[src/rtl/rf_access_arbiter_pkg.sv]
// Shared definitions for the register-file write-port arbiter: FSM states,
// the hard-wired zero register index and the default starvation limit.
package rf_access_arbiter_pkg;

  localparam int unsigned ARB_DATA_W           = 32;
  localparam int unsigned ARB_ADDR_W           = 5;
  localparam int unsigned ARB_CNT_W            = 3;
  localparam int unsigned ARB_STARVE_LIMIT_DEF = 4;

  localparam logic [ARB_ADDR_W-1:0] REG_ZERO = 5'd0;

  typedef enum logic [1:0] {
    ARB_IDLE  = 2'd0,
    ARB_SERVE = 2'd1,
    ARB_STALL = 2'd2,
    ARB_ACK   = 2'd3
  } arb_state_e;

endpackage

[src/rtl/rf_arb_starve_cnt.sv]
// Saturating counter of CPU-won cycles while a debug write waits; limit_hit_c
// flags the cycle whose increment reaches LIMIT.
module rf_arb_starve_cnt #(
  parameter int unsigned CNT_W = 3,
  parameter int unsigned LIMIT = 4
) (
  input  logic clock,
  input  logic reset,
  input  logic clear,
  input  logic inc,
  output logic limit_hit_c
);

  localparam logic [CNT_W-1:0] LIMIT_V = CNT_W'(LIMIT);

  logic [CNT_W-1:0] cnt_q;
  logic [CNT_W-1:0] cnt_d;

  always_comb begin
    cnt_d = cnt_q;
    if (clear) begin
      cnt_d = '0;
    end else if (inc && (cnt_q != LIMIT_V)) begin
      cnt_d = cnt_q + CNT_W'(1);
    end
  end

  assign limit_hit_c = inc && (cnt_d == LIMIT_V);

  always_ff @(posedge clock) begin
    if (reset) begin
      cnt_q <= '0;
    end else begin
      cnt_q <= cnt_d;
    end
  end

endmodule

[src/rtl/rf_access_arbiter.sv]
// Shares the register-file write port between CPU writeback and a debug
// requester; CPU wins, but a starved debug write eventually forces a stall.
module rf_access_arbiter
  import rf_access_arbiter_pkg::*;
#(
  parameter int unsigned DATA_W       = ARB_DATA_W,
  parameter int unsigned ADDR_W       = ARB_ADDR_W,
  parameter int unsigned STARVE_LIMIT = ARB_STARVE_LIMIT_DEF,
  parameter int unsigned CNT_W        = ARB_CNT_W
) (
  input  logic              clock,
  input  logic              reset,
  input  logic              cpu_we,
  input  logic [ADDR_W-1:0] cpu_waddr,
  input  logic [DATA_W-1:0] cpu_wdata,
  output logic              cpu_stall,
  input  logic              dbg_req,
  input  logic              dbg_we,
  input  logic [ADDR_W-1:0] dbg_addr,
  input  logic [DATA_W-1:0] dbg_wdata,
  output logic [DATA_W-1:0] dbg_rdata,
  output logic              dbg_ack,
  output logic              rf_we,
  output logic [ADDR_W-1:0] rf_waddr,
  output logic [DATA_W-1:0] rf_wdata,
  output logic [ADDR_W-1:0] rf_dbg_raddr,
  input  logic [DATA_W-1:0] rf_dbg_rdata
);

  localparam logic [ADDR_W-1:0] ZERO_IDX = ADDR_W'(REG_ZERO);

  arb_state_e        state_q, state_d;
  logic              req_we_q, req_we_d;
  logic [ADDR_W-1:0] req_addr_q, req_addr_d;
  logic [DATA_W-1:0] req_wdata_q, req_wdata_d;
  logic [DATA_W-1:0] rdata_q, rdata_d;

  logic              cnt_clear;
  logic              cnt_inc;
  logic              limit_hit_c;
  logic              dbg_sel;
  logic              sel_we;
  logic [ADDR_W-1:0] sel_addr;
  logic [DATA_W-1:0] sel_data;

  rf_arb_starve_cnt #(
    .CNT_W (CNT_W),
    .LIMIT (STARVE_LIMIT)
  ) u_starve_cnt (
    .clock       (clock),
    .reset       (reset),
    .clear       (cnt_clear),
    .inc         (cnt_inc),
    .limit_hit_c (limit_hit_c)
  );

  // Next-state, request latch, read capture and write-port select
  always_comb begin
    state_d     = state_q;
    req_we_d    = req_we_q;
    req_addr_d  = req_addr_q;
    req_wdata_d = req_wdata_q;
    rdata_d     = rdata_q;
    cnt_clear   = 1'b0;
    cnt_inc     = 1'b0;
    dbg_sel     = 1'b0;

    unique case (state_q)
      ARB_IDLE: begin
        if (dbg_req) begin
          req_we_d    = dbg_we;
          req_addr_d  = dbg_addr;
          req_wdata_d = dbg_wdata;
          cnt_clear   = 1'b1;
          state_d     = ARB_SERVE;
        end
      end
      ARB_SERVE: begin
        if (!req_we_q) begin
          // Same-cycle CPU write to the read target is forwarded
          if (req_addr_q == ZERO_IDX) begin
            rdata_d = '0;
          end else if (cpu_we && (cpu_waddr == req_addr_q)) begin
            rdata_d = cpu_wdata;
          end else begin
            rdata_d = rf_dbg_rdata;
          end
          state_d = ARB_ACK;
        end else if (!cpu_we) begin
          dbg_sel = 1'b1;
          state_d = ARB_ACK;
        end else begin
          cnt_inc = 1'b1;
          if (limit_hit_c) begin
            state_d = ARB_STALL;
          end
        end
      end
      ARB_STALL: begin
        dbg_sel = 1'b1;
        state_d = ARB_ACK;
      end
      ARB_ACK: begin
        state_d = ARB_IDLE;
      end
      default: begin
        state_d = ARB_IDLE;
      end
    endcase

    if (dbg_sel) begin
      sel_we   = 1'b1;
      sel_addr = req_addr_q;
      sel_data = req_wdata_q;
    end else begin
      sel_we   = cpu_we;
      sel_addr = cpu_waddr;
      sel_data = cpu_wdata;
    end
  end

  assign rf_we        = sel_we && (sel_addr != ZERO_IDX);
  assign rf_waddr     = sel_addr;
  assign rf_wdata     = sel_data;
  assign rf_dbg_raddr = req_addr_q;
  assign dbg_rdata    = rdata_q;
  assign cpu_stall    = (state_q == ARB_STALL);
  assign dbg_ack      = (state_q == ARB_ACK);

  always_ff @(posedge clock) begin
    if (reset) begin
      state_q     <= ARB_IDLE;
      req_we_q    <= 1'b0;
      req_addr_q  <= '0;
      req_wdata_q <= '0;
      rdata_q     <= '0;
    end else begin
      state_q     <= state_d;
      req_we_q    <= req_we_d;
      req_addr_q  <= req_addr_d;
      req_wdata_q <= req_wdata_d;
      rdata_q     <= rdata_d;
    end
  end

endmodule

[config.mk]
export PLATFORM = ihp-sg13g2
export DESIGN_NAME = rf_access_arbiter
export DESIGN_NICKNAME = d
export VERILOG_FILES = /design/src/rtl/rf_access_arbiter_pkg.sv /design/src/rtl/rf_arb_starve_cnt.sv /design/src/rtl/rf_access_arbiter.sv
export SDC_FILE = /design/constraint.sdc
export NUM_CORES = 1
export LEC_CHECK = 0
export BUFFER_PORTS_ARGS = -buffer_cell sg13g2_buf_2
export CAP_MARGIN = 20
export CORE_ASPECT_RATIO = 0.6
export CORE_MARGIN = 20
export CORE_UTILIZATION = 35
export CTS_CLUSTER_SIZE = 6
export DETAILED_ROUTE_END_ITERATION = 10
export PLACE_DENSITY_LB_ADDON = 0.25
export SYNTH_ARGS = -nofsm -noshare
export SYNTH_HDL_FRONTEND = slang
export SYNTH_SLANG_ARGS = --single-unit
[constraint.sdc]
create_clock -name clock -period 3.1 [get_ports clock]
set_clock_uncertainty 0.2 [all_clocks]
set_input_delay 0.62 -clock clock [delete_from_list [all_inputs] [get_ports clock]]
set_output_delay 0.62 -clock clock [all_outputs]
set_load 0.005 [all_outputs]
# Word-level counts from Yosys, hierarchy flattened
# Cells that the tools add are included.
[classes]
n_addsub = 1
eq_ne = 8
n_mux = 20
bitwise_logic = 1
reduce_logical = 10
[op_table]
columns = ["operator", "count"]
rows = [
  ["$mux W32", 3],
  ["$mux W1", 8],
  ["$mux W2", 4],
  ["$pmux W2 S4", 1],
  ["$mux W3", 2],
  ["$reduce_and A2 Y1", 3],
  ["$eq A5 B5 Y1", 1],
  ["$logic_not A5 Y1", 1],
  ["$mux W5", 1],
  ["$reduce_bool A5 Y1", 1],
  ["$eq A2 B2 Y1 const B", 2],
  ["$logic_and A1 B1 Y1", 4],
  ["$ne A4 B4 Y1 const B", 1],
  ["$add A3 B1 Y3 const B", 1],
  ["$eq A3 B3 Y1 const B", 1],
  ["$ne A3 B3 Y1 const B", 1],
  ["$eq A2 B1 Y1 const B", 1],
  ["$logic_not A2 Y1", 1],
  ["$ne A2 B2 Y1 const B", 1],
  ["$pmux W1 S2", 1],
  ["$not A1 Y1", 1],
]
[totals]
register_bits = 75
output_inout_bits = 77
wordCells = 46

# Depth between registers and ports, before layout
# Gate-level depths: netlist of run 1.
[logic_depth]
word_depth = 12
depth_mapped = 8
ltp_nobuf = 6

# Modules after synthesis
# From an unflattened synthesis of run 1, not the netlist that was laid out.
[unflattened]
cells_unflattened = 443
area_unflattened_um2 = 7400.9
[modules_own_cells]
columns = ["mod", "n_inst", "cells_each", "area_per_inst_um2"]
rows = [
  ["rf_access_arbiter", 1, 422, 7079.8],
  ["rf_arb_starve_cnt", 1, 21, 321.1],
]

# Least setup slack after synthesis of run 1
# No wires, ideal clock.
[synth_path]
path_type = "input-to-output"
from = "in cpu_we"
to = "out rf_waddr[0]"
t_arrival_ns = 1.099
required_time_ns = 2.280
path_slack_ns = 1.181
path_stages = 5
n_path_buf = 2
cell_sequence = "nor3_2 nor2_2 buf_4 buf_8 mux2_1"
[synth_via]
elab_chain_len = 4
[synth_lines]
columns = ["item", "line", "text"]
rows = [
  ["start: declaration", "rf_access_arbiter.sv:13", "input logic cpu_we,"],
  ["$mux W1", "rf_access_arbiter.sv:89", "end else if (!cpu_we) begin"],
  ["$mux W1", "rf_access_arbiter.sv:79", "if (!req_we_q) begin"],
  ["$pmux W1 S2", "rf_access_arbiter.sv:68", "unique case (state_q)"],
  ["$mux W5", "rf_access_arbiter.sv:111", "if (dbg_sel) begin"],
  ["end: declaration", "rf_access_arbiter.sv:24", "output logic [ADDR_W-1:0] rf_waddr,"],
]
# No other way between the ends.

# Worst setup path after layout of run 1
[layout_path]
from = "in cpu_we"
to = "out rf_waddr[4]"
# The elaborated chain is that of the path after synthesis.

==> impl_metrics.py, run 1 <==
metrics = {
    "placement": {
        "port_buffers": 187,
        "hpwl_um": 16500,
        "gp_congestion": 0.559,
        "pre_cts_ws_ns": 0.692,
        "place_area_um2": 9450,
        "dp_cells": 710,
    },
    "yosys": {
        "synth_cell_types": 29,
        "synth-seq-cells": 75,
        "synthCells": 440,
        "synth-seq-area-share": 0.495,
        "yosysMostFrequentCell": "nand2_1",
        "yosys_warnings": 1,
        "synth_top_area_frac": 0.495,
        "yosys-top-cells-area": "dfrbpq_1 50%, nand3_1 12%, nand2_1 11%",
        "synth_flop_cell": "dfrbpq_1",
        "netlist_area_um2": 7420,
        "avgSynthCellArea_um2": 16.9,
        "synth_area_leader_cell": "dfrbpq_1",
        "ys_top_cells_by_count": "112 x nand2_1, 97 x nand3_1, 75 x dfrbpq_1",
    },
    "setup_path": {
        "cp_slowest_cell": "nor2_2",
        "crit_top_cell": "buf_2",
        "critPathRequiredTime_ns": 2.28,
        "cp-start-kind": "input port",
        "crit_fanout": 8,
        "critical-path-max-stage-delay_ns": 0.23,
        "crit_type": "in2out",
        "arrival_ns": 1.58,
        "path_cells": "buf_2 > nor3_2 > nor2_2 > buf_8 > buf_2 > mux2_1 > buf_2",
        "endpoint_kind": "output port",
    },
    "clock_network": {
        "htree_levels": 4,
        "cts_buffers": 17,
        "root_buffer": "buf_8",
        "cts_buffer_depth": 2,
        "cts_tree": "built",
        "numClockSinks": 75,
        "clk_latency_ns": 0.29,
        "holdBufCountCts": 0,
        "cts_setup_buffers": 0,
        "clk_pin_slew_ns": 0.03,
        "cts_resized": 0,
    },
    "pwr": {
        "peakVddDrop_mv": 4.19,
        "p_total_mw": 2.86,
        "power.density_nw_per_um2": 279,
        "p_leak_nw": 702,
    },
    "global_routing": {
        "grt_pass1_wl_um": 29100,
        "grt_pass1_vias": 4190,
        "grt_usage": 0.0742,
        "grt_start_max_net_pins": 17,
        "overflow": 0,
        "antenna_found_initial": 0,
    },
    "detailed_routing": {
        "post_drt_wl_per_cell_um": 26.6,
        "drtPass1Iterations": 4,
        "final_antenna_net_count": 0,
        "wl_um": 19400,
        "viasPerCell": 5.18,
        "drc_errors": 0,
        "drt_iter0_drc": 164,
        "via_count": 3793,
    },
    "timing": {
        "layout_min_cycle_time_ns": 2.40,
        "final-setup-viol-count": 0,
        "relSlewSlack": 0.788,
        "fmax_mhz": 416,
        "fin_crit_sh": 0.775,
        "tns_ns": 0,
        "tightest_slew_ns": 0.531,
        "drv_slew": 0,
        "hold_ws_ns": 0.0998,
        "hold_viol": 0,
        "drv_fanout": 1,
        "worst_slack_ns": 0.697,
        "rsz0062_at_grt": "no",
    },
    "floorplan": {
        "taps": 0,
        "ios": 188,
        "start_util": 0.361,
        "die_w_um": 228,
        "fp-row-count": 29,
        "die_h_um": 153,
        "dieArea_um2": 34800,
        "core_area_um2": 20600,
    },
    "min_path": {
        "hp-class": "reg2reg",
    },
    "finish": {
        "antenna_cells": 0,
        "drive_gt1_frac": 0.291,
        "layoutNonFillerInstCount": 732,
        "fin_area_um2": 10200,
        "fin_nets": 840,
        "fill_cells": 1248,
        "seq_area_um2": 3670,
        "multi_input_comb_area_um2": 3160,
        "fin_util": 0.497,
        "syn_to_final_growth_pct": 37.8,
    },
    "job": {
        "cap_violations": 0,
    },
    "outcome": {
        "violations": "max-fanout violations",
        "status": "complete, but fails checks",
    },
}
-- critical path, delay by kind of cell --
| kind | cells | cell delay, ns |
|---|---|---|
| AND/OR/NAND/NOR | 2 | 0.28 |
| buffers and inverters | 4 | 0.49 |
| multiplexers | 1 | 0.19 |
-- where the power goes --
group | internal [mW] | switching, mW
registers | 1.39 | 0.0251
clock network | 0.776 | 0.330
logic | 0.163 | 0.167
-- cells in the final DEF (no fill, tap or decap), drive strengths merged --
cell	instances
dfrbpq	75
a21o	1
xnor2	2
o21ai	4
and3	1
and2	3
inv	9
or4	1
nor3	4
nor2	4
nand4	1
buf	249
nand2	112
tiehi	75
nor2b	3
nand2b	2
a21oi	43
nor4	3
nand3	97
mux2	37
a221oi	1
xor2	5
-- layout make-up --
type,instances,area share
sequential,75,0.359
multi-input combinational,324,0.309
timing repair buffer,232,0.201
clock buffer,17,0.0733
tie,75,0.0532
clock inverter,5,0.00266
inverter,4,0.00213
-- state kept, by name, summed over array words and instances (netlist names) --
signal,count
rf_dbg_raddr,5
req_we_q,1
dbg_rdata,32
req_wdata_q,32
u_starve_cnt.cnt_q,3
state_q,2
-- kinds of logic after synthesis --
family | count (synthesis) | share of synthesized area
simple gates | 231 | 0.261
flops | 75 | 0.495
compound gates | 49 | 0.0611
buf+inv | 40 | 0.0780
mux | 37 | 0.0905
xor+xnor | 7 | 0.0137
other cells | 1 | 0.000978
-- layer usage --
metal	vias to the layer above	track usage	wire [um]
Metal1	2068	-	-
Metal2	1674	0.168	9760
Metal3	51	0.132	9440
Metal4	0	0	245
Metal5	-	0	0
-- worst paths after layout --
check	startpoint	endpoint	slack, ns	depth (start not counted)
max reg2reg	state_q[1]$_SDFFE_PP0P_	dbg_rdata[27]$_SDFFE_PP0P_	1.33	6
max	cpu_we	rf_waddr[4]	0.70	7
min reg2reg	dbg_rdata[5]$_SDFFE_PP0P_	dbg_rdata[5]$_SDFFE_PP0P_	0.1	2
min	dbg_rdata[5]$_SDFFE_PP0P_	dbg_rdata[5]$_SDFFE_PP0P_	0.1	2
(Power assumes the default switching activity.)
==> run 2, diff against run 1 <==
==> constraint.sdc (replaced) <==
create_clock -name clock -period 2.2 [get_ports clock]
set_clock_uncertainty 0.2 [all_clocks]
set_input_delay 0.44 -clock clock [delete_from_list [all_inputs] [get_ports clock]]
set_output_delay 0.44 -clock clock [all_outputs]
set_load 0.005 [all_outputs]
==> run 2 against run 1 <==
The flow still finishes with violations (max-fanout violations). First-iteration DRC count grew 9.8%. Register-to-register slack lost 0.72 ns. Sequential power grew 41%. Clock power grew 41%. Power grew 41%. Routed wire length grew 2.9%. Die area is the same. Combinational power grew 45%. Setup slack lost 0.53 ns. Final cell count grew 1.5%. Critical endpoint is now rf_wdata[3]. Largest power group unchanged. Highest routed layer unchanged.
==> impl_metrics.py, run 2 (same netlist as run 1, synthesis figures left out) <==
metrics = {
    "global_routing": {
        "grt_usage": 0.0760,
        "antenna_found_initial": 0,
        "overflow": 0,
        "grt_start_max_net_pins": 17,
        "grt_pass1_vias": 4260,
        "grt_pass1_wl_um": 29700,
    },
    "finish": {
        "syn_to_final_growth_pct": 39.2,
        "fin_nets": 851,
        "fin_area_um2": 10300,
        "mostFrequentLayoutCell": "buf_2",
        "drive_gt1_frac": 0.289,
        "fill_cells": 1244,
        "antenna_cells": 0,
        "layout_common_cells": "191 x buf_2, 112 x nand2_1, 97 x nand3_1",
    },
    "outcome": {
        "status": "complete, but fails checks",
        "violations": "max-fanout violations",
    },
    "timing": {
        "drv_fanout": 1,
        "fin_crit_sh": 0.924,
        "drv_slew": 0,
        "final-setup-viol-count": 0,
        "hold_viol": 0,
        "rsz0062_at_grt": "no",
        "tightest_slew_ns": 0.269,
        "relSlewSlack": 0.893,
        "tns_ns": 0,
        "fmax_mhz": 492,
        "layout_min_cycle_time_ns": 2.03,
    },
    "setup_path": {
        "endpoint_kind": "output port",
        "crit_buf_inv": 3,
        "crit_type": "reg2out",
        "crit_fanout": 8,
        "critical-path-max-stage-delay_ns": 0.23,
        "crit_top_cell": "buf_2",
        "arrival_ns": 1.39,
        "path_cells": "nand2b_1 > nor3_2 > nor2_2 > buf_2 > buf_8 > mux2_1 > buf_2",
        "cp-start-kind": "flop",
        "crit_family": "simple AND/OR/NAND/NOR gates",
        "critPathRequiredTime_ns": 1.56,
        "cp_slowest_cell": "dfrbpq_1",
    },
    "clock_network": {
        "numClockSinks": 75,
        "clk_latency_ns": 0.29,
        "cts_setup_buffers": 0,
        "htree_levels": 4,
        "cts_resized": 0,
        "cts_buffers": 17,
        "cts_tree": "built",
        "holdBufCountCts": 0,
        "clk_pin_slew_ns": 0.03,
        "cts_buffer_depth": 2,
        "root_buffer": "buf_8",
    },
    "floorplan": {
        "dieArea_um2": 34800,
        "fp-row-count": 29,
        "die_w_um": 228,
        "start_util": 0.361,
        "taps": 0,
        "ios": 188,
        "core_area_um2": 20600,
        "die_h_um": 153,
    },
    "detailed_routing": {
        "final_antenna_net_count": 0,
        "wl_um": 20000,
        "drtPass1Iterations": 4,
        "drt_iter0_drc": 180,
        "post_drt_wl_per_cell_um": 26.9,
        "drc_errors": 0,
        "via_count": 3881,
        "viasPerCell": 5.22,
    },
    "pwr": {
        "power.density_nw_per_um2": 391,
        "p_leak_nw": 696,
        "peakVddDrop_mv": 5.11,
    },
    "placement": {
        "place_area_um2": 9550,
        "gp_congestion": 0.559,
        "hpwl_um": 16800,
        "port_buffers": 187,
    },
    "min_path": {
        "hp-class": "reg2reg",
    },
    "job": {
        "cap_violations": 0,
    },
}
[run 2: tightest hold or removal path, delay by kind of cell, from the launching register on]
kind             cells  cell delay [ns]
and+or+nand+nor      2             0.08
DFF                  1             0.17
[run 2: path summary, 6_finish.rpt]
path / start / to / slack, ns / cells past startpoint
worst max-delay path: state_q[1]$_SDFFE_PP0P_ / rf_wdata[3] / 0.17 / 7
worst min-delay path: dbg_rdata[0]$_SDFFE_PP0P_ / dbg_rdata[0]$_SDFFE_PP0P_ / 0.1 / 2
worst max register to register: rf_dbg_raddr[4]$_SDFFE_PP0P_ / dbg_rdata[19]$_SDFFE_PP0P_ / 0.61 / 6
worst min register to register: dbg_rdata[0]$_SDFFE_PP0P_ / dbg_rdata[0]$_SDFFE_PP0P_ / 0.1 / 2
[run 2: final cells by class]
| cell class | instances | area (um2) | area share |
|---|---|---|---|
| tie | 75 | 544 | 0.0527 |
| clock buffer | 17 | 749 | 0.0726 |
| timing repair buffer | 243 | 2150 | 0.208 |
| inverter | 4 | 21.8 | 0.00211 |
| multi-input combinational | 324 | 3160 | 0.306 |
| clock inverter | 5 | 27.2 | 0.00264 |
| sequential | 75 | 3670 | 0.356 |
[run 2: through the flow]
stage / hold slack, ns / std cells / util / power [mW] / setup slack (ns)
2_1_floorplan: 0.0773 / 514 / - / 2.26 / 0.641
5_1_grt: 0.0954 / 743 / 0.502 / 4.17 / 0.0569
4_1_cts: 0.0963 / 743 / 0.502 / 4.07 / 0.156
3_5_place_dp: 0.0931 / 721 / 0.464 / 2.50 / 0.286
6_report: 0.0987 / 743 / 0.502 / 4.04 / 0.166
3_3_place_gp: 0.0890 / 721 / 0.464 / 2.49 / 0.309
[run 2: metal layers]
metal   vias up  GRT usage  wire, um
Metal1     2089          -         -
Metal2     1735      0.176     10200
Metal3       57      0.133      9620
Metal4        0          0       213
Metal5        -          0         0
[run 2: power by group]
| group | internal [mW] | total [mW] | switching [mW] |
|---|---|---|---|
| Combinational | 0.238 | 0.479 | 0.241 |
| Clock | 1.09 | 1.56 | 0.464 |
| Sequential | 1.96 | 2.00 | 0.0363 |
==> run 3, diff against run 2 <==
--- a/config.mk
+++ b/config.mk
@@ -7,9 +7,11 @@
 export LEC_CHECK = 0
 export BUFFER_PORTS_ARGS = -buffer_cell sg13g2_buf_2
 export CAP_MARGIN = 20
+export CELL_PAD_IN_SITES_DETAIL_PLACEMENT = 1
+export CELL_PAD_IN_SITES_GLOBAL_PLACEMENT = 1
 export CORE_ASPECT_RATIO = 0.6
 export CORE_MARGIN = 20
-export CORE_UTILIZATION = 35
+export CORE_UTILIZATION = 34
 export CTS_CLUSTER_SIZE = 6
 export DETAILED_ROUTE_END_ITERATION = 10
 export PLACE_DENSITY_LB_ADDON = 0.25
==> run 3 against run 2 <==
The flow still finishes with violations (max-fanout violations). Critical endpoint is now rf_wdata[16]. Critical path type unchanged. Clock power is essentially flat. Sequential share of layout area grew 0.057 points. Combinational power is essentially flat. Largest power group unchanged.
==> impl_metrics.py, run 3 (same netlist as run 1, synthesis figures left out) <==
metrics = {
    "clock_network": {
        "htree_levels": 4,
        "cts_tree": "built",
        "cts_setup_buffers": 0,
        "numClockSinks": 75,
        "holdBufCountCts": 0,
        "cts_buffers": 17,
        "clk_latency_ns": 0.29,
        "clk_pin_slew_ns": 0.03,
        "root_buffer": "buf_8",
        "cts_buffer_depth": 2,
        "cts_resized": 0,
    },
    "finish": {
        "fin_util": 0.494,
        "layoutNonFillerInstCount": 740,
        "drive_gt1_frac": 0.295,
        "fin_nets": 848,
        "syn_to_final_growth_pct": 38.9,
        "fin_area_um2": 10300,
        "antenna_cells": 0,
        "mostFrequentLayoutCell": "buf_2",
        "layout_common_cells": "194 x buf_2, 112 x nand2_1, 97 x nand3_1",
    },
    "timing": {
        "layout_min_cycle_time_ns": 2.05,
        "drv_fanout": 1,
        "final-setup-viol-count": 0,
        "hold_viol": 0,
        "fin_crit_sh": 0.932,
        "tightest_slew_ns": 0.288,
        "drv_slew": 0,
        "rsz0062_at_grt": "no",
        "fmax_mhz": 488,
        "hold_ws_ns": 0.0992,
        "worst_slack_ns": 0.150,
        "tns_ns": 0,
        "relSlewSlack": 0.885,
    },
    "setup_path": {
        "endpoint_kind": "output port",
        "crit_type": "reg2out",
        "critPathRequiredTime_ns": 1.56,
        "arrival_ns": 1.41,
        "cp-start-kind": "flop",
        "crit_fanout": 8,
    },
    "global_routing": {
        "grt_pass1_wl_um": 32200,
        "antenna_found_initial": 0,
        "grt_usage": 0.0798,
        "grt_start_max_net_pins": 17,
        "overflow": 0,
        "grt_pass1_vias": 4435,
    },
    "pwr": {
        "switchingPower_uw": 752,
        "power.density_nw_per_um2": 392,
        "p_seq_frac": 0.495,
        "p_leak_nw": 656,
        "combPwrFrac": 0.119,
        "p_total_mw": 4.05,
        "p_sw_frac": 0.186,
        "pwr-share-clk": 0.387,
        "p_int_mw": 3.29,
        "peakVddDrop_mv": 3.37,
    },
    "floorplan": {
        "taps": 0,
        "die_h_um": 154,
        "core_area_um2": 20900,
        "fp-row-count": 29,
        "start_util": 0.355,
        "dieArea_um2": 35600,
        "ios": 188,
        "die_w_um": 231,
    },
    "detailed_routing": {
        "drt_iter0_drc": 101,
        "final_antenna_net_count": 0,
        "post_drt_wl_per_cell_um": 28.9,
        "wl_um": 21400,
        "via_count": 3934,
        "viasPerCell": 5.32,
        "drtPass1Iterations": 4,
        "drc_errors": 0,
    },
    "placement": {
        "pre_cts_ws_ns": 0.282,
        "gp_congestion": 0.567,
        "hpwl_um": 18100,
        "port_buffers": 187,
        "dp_cells": 718,
        "place_area_um2": 9530,
    },
    "min_path": {
        "hp-class": "reg2reg",
    },
    "outcome": {
        "violations": "max-fanout violations",
        "status": "complete, but fails checks",
    },
    "job": {
        "cap_violations": 0,
    },
}
run 3: cell count changes in the layout (fill, tap and decap cells not counted), sizes merged:
cell / before / now
buf: 260 / 257
run 3: critical path: stages (launching register included):
cell and delay [ns]:
dfrbpq_1 0.23, nand2b_1 0.17, nor3_2 0.06, nor2_2 0.09
buf_8 0.12, buf_2 0.16, mux2_1 0.20, buf_2 0.08
run 3: final timing paths:
path | to | slack (ns) | start | depth (start not counted)
worst max-delay path | rf_wdata[16] | 0.15 | state_q[1]$_SDFFE_PP0P_ | 7
worst max register to register | dbg_rdata[9]$_SDFFE_PP0P_ | 0.52 | state_q[1]$_SDFFE_PP0P_ | 7
worst min-delay path | req_wdata_q[7]$_SDFFE_PP0P_ | 0.1 | req_wdata_q[7]$_SDFFE_PP0P_ | 2
worst min register to register | req_wdata_q[7]$_SDFFE_PP0P_ | 0.1 | req_wdata_q[7]$_SDFFE_PP0P_ | 2
run 3: per-layer routing:
layer   wire length, um  GRT usage  part of all wire  vias up
Metal3             9570      0.130              0.45       15
Metal5                0          0                 0        -
Metal4               65          0            0.0030        0
Metal1                -          -                 -     2084
Metal2            11700      0.197              0.55     1835
run 3: layout make-up:
type	instances	area [um2]
flip-flops and latches	75	3670
tie cells	75	544
clock buffers	17	749
fillers	1473	10600
inverters	4	21.8
repair buffers	240	2130
clock inverters	5	27.2
multi-input cells	324	3160
run 3: power groups by stage:
stage | Combinational [mW] | Sequential [mW] | Clock [mW]
5_1_grt | 0.534 | 2.01 | 1.65
4_1_cts | 0.488 | 2.00 | 1.60
6_report | 0.480 | 2.00 | 1.56
3_5_place_dp | 0.485 | 2.02 | 0
2_1_floorplan | 0.257 | 2.01 | 0
3_3_place_gp | 0.474 | 2.02 | 0
